`src/rtl/target_route_sequencer.sv`:
```
// target_route_sequencer
// Steps through a programmable route of up to 8 polar target locations
// (12-bit: [11:7] theta in 15-degree units, [6:0] r in inches) and presents
// one target at a time to the path planner. It advances on arrival after a
// settle dwell, and drops into FAULT if arrival does not happen in time.
//
// Ports:
//   clock, reset        system clock, asynchronous active-high reset
//   wr_en/wr_addr/wr_data  table write; ignored while busy
//   route_len           waypoint count sampled on start (clamped to 8)
//   start               single-cycle pulse, begins route at entry 0
//   arrived             single-cycle pulse from navigation
//   abort               level, returns any busy state to IDLE
//   target_location     current target (held after settle/done/abort)
//   target_valid        high while waiting for arrival
//   index               table entry currently issued
//   busy                high in ISSUE, WAIT_ARRIVE, SETTLE
//   route_done          one-cycle pulse on entering DONE
//   timeout_fault       sticky until the next start or reset
//   dbg_state           current FSM state encoding
//
// Handshake: start, arrived and wr_en are sampled on the rising clock edge;
// each is acted upon at most once per cycle it is high, and only in the
// states listed above. abort wins over every other input.
module target_route_sequencer #(
  parameter logic [31:0] SETTLE_CYCLES    = 32'd27_000_000,
  parameter logic [31:0] TIMEOUT_CYCLES   = 32'd1_620_000_000,
  parameter logic [11:0] DEFAULT_LOCATION = {5'h06, 7'h18}
) (
  input  logic        clock,
  input  logic        reset,
  input  logic        wr_en,
  input  logic [2:0]  wr_addr,
  input  logic [11:0] wr_data,
  input  logic [3:0]  route_len,
  input  logic        start,
  input  logic        arrived,
  input  logic        abort,
  output logic [11:0] target_location,
  output logic        target_valid,
  output logic [2:0]  index,
  output logic        busy,
  output logic        route_done,
  output logic        timeout_fault,
  output logic [2:0]  dbg_state
);

  typedef enum logic [2:0] {
    S_IDLE   = 3'd0,
    S_ISSUE  = 3'd1,
    S_WAIT   = 3'd2,
    S_SETTLE = 3'd3,
    S_DONE   = 3'd4,
    S_FAULT  = 3'd5
  } state_t;

  state_t      state_q, state_d;
  logic [11:0] loc_tab_q [8];
  logic [11:0] loc_tab_d [8];
  logic [11:0] target_q, target_d;
  logic        valid_q, valid_d;
  logic [2:0]  index_q, index_d;
  logic [3:0]  len_q, len_d;
  logic [31:0] timer_q, timer_d;
  logic        done_q, done_d;
  logic        fault_q, fault_d;
  logic        busy_w;

  assign busy_w = (state_q == S_ISSUE) || (state_q == S_WAIT) || (state_q == S_SETTLE);

  always_comb begin
    state_d   = state_q;
    loc_tab_d = loc_tab_q;
    target_d  = target_q;
    valid_d   = valid_q;
    index_d   = index_q;
    len_d     = len_q;
    timer_d   = timer_q;
    done_d    = 1'b0;
    fault_d   = fault_q;

    if (wr_en && !busy_w) begin
      loc_tab_d[wr_addr] = wr_data;
    end

    case (state_q)
      S_IDLE, S_DONE, S_FAULT: begin
        if (start && !abort) begin
          len_d   = (route_len > 4'd8) ? 4'd8 : route_len;
          index_d = 3'd0;
          fault_d = 1'b0;
          timer_d = 32'd0;
          if (route_len == 4'd0) begin
            state_d = S_DONE;
            done_d  = 1'b1;
          end else begin
            state_d = S_ISSUE;
          end
        end
      end
      S_ISSUE: begin
        // Table is read here, one cycle after start, so a write issued
        // alongside start is already visible.
        target_d = loc_tab_q[index_q];
        timer_d  = 32'd0;
        valid_d  = 1'b1;
        state_d  = S_WAIT;
      end
      S_WAIT: begin
        if (arrived) begin
          state_d = S_SETTLE;
          timer_d = 32'd0;
          valid_d = 1'b0;
        end else if (timer_q == TIMEOUT_CYCLES - 32'd1) begin
          state_d = S_FAULT;
          fault_d = 1'b1;
          valid_d = 1'b0;
        end else begin
          timer_d = timer_q + 32'd1;
        end
      end
      S_SETTLE: begin
        if (timer_q == SETTLE_CYCLES - 32'd1) begin
          timer_d = 32'd0;
          if ({1'b0, index_q} == len_q - 4'd1) begin
            state_d = S_DONE;
            done_d  = 1'b1;
          end else begin
            index_d = index_q + 3'd1;
            state_d = S_ISSUE;
          end
        end else begin
          timer_d = timer_q + 32'd1;
        end
      end
      default: state_d = S_IDLE;
    endcase

    // Abort overrides whatever the state logic decided; the last target
    // stays on target_location so the planner sees a stable value.
    if (abort && busy_w) begin
      state_d = S_IDLE;
      index_d = 3'd0;
      valid_d = 1'b0;
      done_d  = 1'b0;
      timer_d = 32'd0;
    end
  end

  always_ff @(posedge clock or posedge reset) begin
    if (reset) begin
      state_q  <= S_IDLE;
      for (int i = 0; i < 8; i++) loc_tab_q[i] <= DEFAULT_LOCATION;
      target_q <= DEFAULT_LOCATION;
      valid_q  <= 1'b0;
      index_q  <= 3'd0;
      len_q    <= 4'd0;
      timer_q  <= 32'd0;
      done_q   <= 1'b0;
      fault_q  <= 1'b0;
    end else begin
      state_q   <= state_d;
      loc_tab_q <= loc_tab_d;
      target_q  <= target_d;
      valid_q   <= valid_d;
      index_q   <= index_d;
      len_q     <= len_d;
      timer_q   <= timer_d;
      done_q    <= done_d;
      fault_q   <= fault_d;
    end
  end

  assign target_location = target_q;
  assign target_valid    = valid_q;
  assign index           = index_q;
  assign busy            = busy_w;
  assign route_done      = done_q;
  assign timeout_fault   = fault_q;
  assign dbg_state       = state_q;

endmodule

```
`config.mk`:
```
export PLATFORM = ihp-sg13g2
export DESIGN_NAME = target_route_sequencer
export DESIGN_NICKNAME = d
export VERILOG_FILES = /design/src/rtl/target_route_sequencer.sv
export SDC_FILE = /design/constraint.sdc
export NUM_CORES = 1
export LEC_CHECK = 0
export BUFFER_PORTS_ARGS = -buffer_cell sg13g2_buf_4
export CORE_UTILIZATION = 32
export CTS_BUF_LIST = sg13g2_buf_8
export DETAILED_ROUTE_END_ITERATION = 8
export PLACE_DENSITY_LB_ADDON = 0.25
export SLEW_MARGIN = 15
export SYNTH_ARGS = -nofsm -noshare
export SYNTH_HDL_FRONTEND = slang
export SYNTH_SLANG_ARGS = --single-unit
```
`constraint.sdc`:
```
create_clock -name clock -period 8.57 [get_ports clock]
set_input_delay 0.857 -clock clock [delete_from_list [all_inputs] [get_ports clock]]
set_output_delay 0.857 -clock clock [all_outputs]
set_load 0.05 [all_outputs]
```
[Word-level counts from Yosys, hierarchy flattened]
Cells that the tools add are included.
Storage, ports and cells
  bits in registers: 153
  input port bits: 25
  output and inout bits: 22
  logic and storage cells: 102
Cells by class
  $add $sub $neg: 3
  order comparisons: 4
  equality and inequality tests: 16
  mux-type cells: 40
  bitwise operators: 2
  reduce and logical (&&, ||, !) cells: 21
Operators by type and width (count)
  two-way mux 32 bit: 5
  one-hot mux 32 bit (4 select lines): 1
  bitwise mux 96 bit: 1
  binary-select mux 12 bit (select 3 bit): 1
  demux 12 bit (select 3 bit): 1
  two-way mux 12 bit: 3
  two-way mux 3 bit: 11
  adder 32 x 1 -> 32 bit (second input constant): 1
  equality test 32 x 25 -> 1 bit (second input constant): 1
  equality test 32 x 31 -> 1 bit (second input constant): 1
  one-hot mux 3 bit (4 select lines): 1
  two-way mux 1 bit: 11
  greater-or-equal comparator 4 bit (second input constant): 2
  NOT 3 -> 4 bit: 2
  AND reduction 4 bit: 2
  equality test 3 x 2 -> 1 bit (second input constant): 2
  equality test 3 bit (second input constant): 2
  one-hot mux 1 bit (2 select lines): 3
  one-hot mux 3 bit (2 select lines): 1
  AND reduction 3 bit: 2
  nonzero test 3 bit: 2
  nonzero test 5 bit: 1
  equality test 3 x 4 -> 1 bit: 1
  > comparator 4 bit (second input constant): 1
  other kinds (20): 27

[Depth between registers and ports, before layout]
Gate-level depths: netlist of the first run.
  depth after elaboration: 6
  gate-level depth with buffers: 10
  gate-level depth less buffers: 7

[Worst setup path after synthesis of the first run]
Ideal clock, no wire load.
  kind: input to register
  from: input port start
  to: register timer_q[19]
  setup time: 0.121 ns
  arrival time: 1.738 ns
  required time: 8.449 ns
  path slack: 6.710 ns
  stages on the path: 7
  buffers on the path: 1
  cell sequence: nor2b_1 a22oi_1 buf_8 nor4_2 nand4_1 xor2_1 nor2_1
Between the ends
  cells in the longest elaborated chain, start to end: 3
RTL lines
  from (decl): RTL line 36  | input logic start,
  logical AND 1 bit: RTL line 88  | if (start && !abort) begin
  inequality test 3 bit (no line)
  AND reduction 3 bit (no line)
  to (signal assigned): RTL line 168  | timer_q <= timer_d;
  to (decl): RTL line 64  | logic [31:0] timer_q, timer_d;
No other way between the ends.
A chain may end at the register's enable or synchronous reset.

[Final worst setup path of the first run]
  from: input port wr_en
  to: register loc_tab_q[36] (netlist bit)
Between the ends
  cells in the longest elaborated chain, start to end: 1
RTL lines
  from (decl): RTL line 32  | input logic wr_en,
  logical AND 1 bit: RTL line 82  | if (wr_en && !busy_w) begin
  to (signal assigned): RTL line 163  | loc_tab_q <= loc_tab_d;
  to (decl): RTL line 58  | logic [11:0] loc_tab_q [8];
No other way between the ends.

==> results of run 1 <==
==> final timing paths <==
kind	end	cells past startpoint	from	slack, ps
hold reg to reg	loc_tab_q[93]	2	loc_tab_q[93]	280
hold / removal	loc_tab_q[93]	2	loc_tab_q[93]	280
setup reg to reg	loc_tab_q[36]	8	dbg_state[2]	6500
max in group asynchronous	loc_tab_q[20]	7	reset	6480
setup / recovery	loc_tab_q[36]	7	wr_en	6430
min in group asynchronous	loc_tab_q[26]	2	reset	890
==> logic make-up (layout without fill, tap and decap cells) <==
group,after synthesis,in the layout,share of synthesized area [%]
AO/OA/AOI/OAI,94,94,6.404
XOR/XNOR,23,23,2.415
buffers and inverters,79,187,5.289
flip-flops,153,153,54.22
multiplexers,98,98,16.33
AND/OR/NAND/NOR,231,231,15.34
==> placed cells by master (no fill, tap or decap), drive strengths merged <==
master    n
or2       4
nand2b    6
o21ai    30
nor3     20
xor2     12
and3      6
dfrbpq  153
or3       2
and2     18
nand2    38
a21oi    52
nand3b    2
or4       1
a21o      6
xnor2    11
nand4    13
buf     155
nor4     13
nor2b    12
a22oi     6
inv      32
mux2     74
and4      8
mux4     24
nor2     74
nand3    14
==> worst min-delay path, cell delays in order (launching register included) <==
cell and delay [ps]:
dfrbpq_1 170, nand2_1 40, o21ai_1 40
==> area by class of cell <==
class | instances | area [sq um]
sequential | 153 | 7495
multi-input combinational | 446 | 5597
inverter | 25 | 137.9
clock inverter | 7 | 38.10
fill | 2626 | 26800
timing repair buffer | 106 | 1103
clock buffer | 49 | 1156
==> metal layers <==
layer | share of wire (%) | up-vias
Metal5 | 0 | -
Metal4 | 0.75 | 0
Metal3 | 46 | 34
Metal2 | 53 | 2442
Metal1 | - | 2736
==> per-stage QoR <==
step	area, sq um	setup slack [ps]	utilization, %	total power [uW]	cells
finish	15530	6433	36.69	2583	786
global route	15530	6324	36.69	2702	786
CTS	15530	6456	36.69	2601	786
detailed placement	14330	6123	33.86	1954	730
global placement	14330	6147	33.86	1940	730
floorplan	13820	4899	-	1811	678
==> report_power, final <==
group / switching (uW) / internal, uW
clock: 219 / 420
combinational: 270 / 244
sequential: 94.8 / 1330
==> state kept, by name, summed over array words and instances (netlist names) <==
| register | flops |
|---|---|
| route_done | 1 |
| len_q | 4 |
| index | 3 |
| timeout_fault | 1 |
| target_valid | 1 |
| loc_tab_q | 96 |
| target_location | 12 |
| timer_q | 32 |
| dbg_state | 3 |
==> impl_metrics.toml, run 1 <==
[routing]
vias_per_cell = 6.631
wl_metal4_um = 185
wl_metal3_um = 11460
vias = 5212
wl_per_cell_um = 31.57
routed_wl_um = 24820
post-route-drc-count = 0
ant_nets = 0
wl_metal2_um = 13170
dr.pass1.iters = 4
first_iter_violations = 186

[logic_synthesis]
yosysMostFrequentCell = "dfrbpq_1"
synth_seq_area_share_pct = 54.22
synthesis.area_sq_um = 13820
synthDistinctLibCells = 36
yosys.area.top_type = "dfrbpq_1"
yosys_warnings = 1
synth_top_area_share_pct = 54.22
syn_area_per_cell_sq_um = 20.39
synthTopCellsByCount = "153 x dfrbpq_1, 74 x mux2_1, 73 x nor2_1"
syn_inst = 678
synth.ff_latch_count = 153
synthFlopType = "dfrbpq_1"
synth_area_leaders = "dfrbpq_1 54%, mux2_1 9.7%, mux4_1 6.6%"
syn_nets = 703

[grt]
grt_usage_pct = 5.732
busiest_layer = "Metal2"
antenna_found_initial = 0
grt_first_pass_wirelength_um = 39020
grt_pass1_vias = 5571
grt_overflow_total = 0
metal2_usage_pct = 13.78
grt_use_metal4_pct = 0
grt_max_degree = 17
globalRoutemetal3Util_pct = 9.536

[sta]
period_needed_ps = 2137
drv_fanout = 1
hold_viol = 0
setup_viol = 0
rsz0062_at_grt = "false"
maxClockFrequency_mhz = 468.0
slew_violations = 0
clock-skew-final_ps = 5.519
timing.final.crit_share_pct = 24.93
max_slew_margin_pct = 82.23
fin_setup_tns_ps = 0
holdWs_ps = 283.3
worstMarginPinSlew_ps = 445.6

[clock_tree]
cts.sinks = 153
cts_tree = "done"
path_clk_slew_ps = 20
cts_buffers = 49
clock_latency_ps = 300
cts_hold_buf = 0
cts_resized = 0
ctsRootBufferMaster = "buf_8"
cts_setup_buffers = 0
clockBufferDepth = 3
htreeDepth = 5

[job]
cap_violations = 0

[critical_path]
cp.buffers_inverters = 4
critPathArrivalTime_ps = 2320
startpoint_type = "primary input"
slowest_stage = "nor3_1"
cpMostUsedCell = "buf_1"
crit_path_max_fanout = 8
crit_path_end_kind = "flip-flop"
slowest_delay_ps = 370
crit_family = "simple AND/OR/NAND/NOR gates"
crit_type = "primary input to flip-flop"
worst_ep_required_time_ps = 8750
crit_chain = "buf_4 -> inv_1 -> nor3_1 -> and3_1 -> buf_1 -> buf_1 -> mux2_1"

[placed_design]
place.gp.congestion = 0.4568
port-buffer-count = 46
dp_hpwl_um = 18410

[die]
row_count = 54
start_util_pct = 32.66
die_x_um = 242.8
dieArea_sq_um = 58970
n_tap_cell = 0
fp.dieH_um = 242.8
core_sq_um = 42330
ios = 47

[finish]
synthToLayoutAreaGrowth_pct = 12.32
diodes = 0
nets = 806
drive_above_1_share_pct = 13.74

[outcome]
status = "complete, but fails checks"
violations = "max-fanout violations"

[power_and_ir_drop]
leakage_uw = 1.767
ir_drop_mv = 2.036
power.density_nw_per_um2 = 166.3

[worst_hold_path]
hp-class = "flip-flop to flip-flop"
Note: power is estimated with default switching activity, not from simulation.
==> run 2: changes to the inputs <==
Clock period 8.57 ns to 1.9 ns, I/O delays scaled along.
==> impl_metrics.toml, run 2 (synthesis results as in run 1) <==
[worst_hold_path]
hp-class = "primary input to flip-flop"
hold_start = "wr_data[4]"

[routing]
routed_wl_um = 26350
wl_per_cell_um = 32.85
post-route-drc-count = 0
ant_nets = 0
dr.pass1.iters = 4
highest_layer = "Metal4"
vias = 5359
first_iter_violations = 229
wl_metal4_um = 170
wl_metal3_um = 11470
wl_metal2_um = 14710
vias_per_cell = 6.682

[outcome]
status = "complete, but fails checks"
violations = "max-fanout violations"

[finish]
synthToLayoutAreaGrowth_pct = 13.61
largest_reg_flops = 96
drive_above_1_share_pct = 15.59
final_cell_mix = "153 x dfrbpq_1, 74 x mux2_1, 73 x nor2_1, 60 x buf_1, 52 x a21oi_1"
diodes = 0
fillers = 2597
final_cell_count_no_fill = 802
nets = 822
layout_commonest_cell = "dfrbpq_1"
regMostFlops = "loc_tab_q"

[critical_path]
slowest_stage = "and4_1"
crit_chain = "and4_1 -> nand4_1 -> nor4_2 -> buf_2 -> nor2_2 -> nor3_2 -> buf_1 -> nor2_1"
startpoint_type = "flip-flop"
crit_family = "simple AND/OR/NAND/NOR gates"
r2r_start = "timer_q[1]"
worst_ep_required_time_ps = 2080
crit_path_max_fanout = 7
crit_path_start = "timer_q[1]"
slowest_delay_ps = 270
critPathArrivalTime_ps = 1830
crit_path_end_kind = "flip-flop"
cp.buffers_inverters = 2
crit_type = "flip-flop to flip-flop"

[clock_tree]
clockBufferDepth = 3
cts.sinks = 153
clock_latency_ps = 310
cts_hold_buf = 0
cts_tree = "done"
ctsRootBufferMaster = "buf_8"
htreeDepth = 5
cts_buffers = 49
path_clk_slew_ps = 30
cts_resized = 0

[sta]
rsz0062_at_grt = "false"
setup_viol = 0
worstMarginPinSlew_ps = 389.7
clock-skew-final_ps = 7.916
max_slew_margin_pct = 84.46
timing.final.crit_share_pct = 87.11
period_needed_ps = 1655
hold_viol = 0
fin_setup_tns_ps = 0
drv_fanout = 1
layout_setup_ws_ps = 244.9
maxClockFrequency_mhz = 604.2
slew_violations = 0

[placed_design]
port-buffer-count = 46
place_ws_ps = 162.9
place.gp.congestion = 0.4571
dp_hpwl_um = 19730
numPlacedInstances = 744

[die]
core_sq_um = 42330
dieArea_sq_um = 58970
die_x_um = 242.8
n_tap_cell = 0
fp.dieH_um = 242.8
start_util_pct = 32.66
row_count = 54
ios = 47

[power_and_ir_drop]
leakage_uw = 1.762
fin_total_pwr_uw = 11710
pwr-share-seq_pct = 55.0
ir_drop_mv = 10.47
p_int_uw = 9019
combinationalPowerShare_pct = 20.2
swShare_pct = 22.99
power.density_nw_per_um2 = 745.9
switchingPower_uw = 2693
p_clk_share_pct = 24.8

[grt]
grt_max_degree = 17
grt_usage_pct = 6.057
grt_pass1_vias = 5713
grt_overflow_total = 0
antenna_found_initial = 0
grt_first_pass_wirelength_um = 41020

[job]
cap_violations = 0
-- run 2: changes by cell type in the layout (fill, tap and decap cells not counted) --
cell,before,now
inv_1,31,30
inv_2,1,2
buf_4,46,49
buf_8,49,50
buf_2,0,12
-- run 2: power by group through the flow --
| stage | registers, uW | clock network [uW] | logic (uW) |
|---|---|---|---|
| after global placement | 6450 | 0 | 2350 |
| after global routing | 6540 | 3090 | 2610 |
| after CTS | 6450 | 2930 | 2400 |
| after detailed placement | 6490 | 0 | 2380 |
| final | 6440 | 2910 | 2370 |
| after floorplan | 6520 | 0 | 1620 |
-- run 2: final cells by class --
cell class	count	area [sq um]	area share (%)
Timing Repair Buffer	122	1279	8.145
Clock inverter	7	38.10	0.2426
Sequential cell	153	7495	47.72
Clock buffer	49	1156	7.359
Inverter	25	139.7	0.8896
Multi-Input combinational cell	446	5597	35.64
-- run 2: worst paths after layout --
path                                      end  slack (ps)  cells past startpoint
worst max-delay path              timer_q[12]         240                      8
worst min-delay path            loc_tab_q[64]          70                      2
worst max register to register    timer_q[12]         240                      8
worst min register to register   loc_tab_q[9]         290                      2
max in group asynchronous         timer_q[25]        1190                      4
min in group asynchronous         timer_q[15]         330                      3
-- run 2: layer usage --
| metal | up-vias | track usage (%) |
|---|---|---|
| Metal1 | 2770 | - |
| Metal2 | 2536 | 15.04 |
| Metal3 | 53 | 9.694 |
| Metal4 | 0 | 0 |
| Metal5 | - | 0 |
-- run 2: stage by stage --
step / hold WS [ps] / area, sq um / util [%]
after floorplan: 262.2 / 13830 / -
after global placement: 271.6 / 14500 / 34.25
after detailed placement: 278.8 / 14500 / 34.25
after CTS: 49.62 / 15690 / 37.07
after global routing: 43.15 / 15710 / 37.11
final: 71.78 / 15710 / 37.11
-- run 2: repair_timing --
action / 4_1_cts / 5_1_grt
hold endpoints to repair: 0 / 0
endpoints found under the setup margin: 0 / 6
setup buffers: 0 / 2
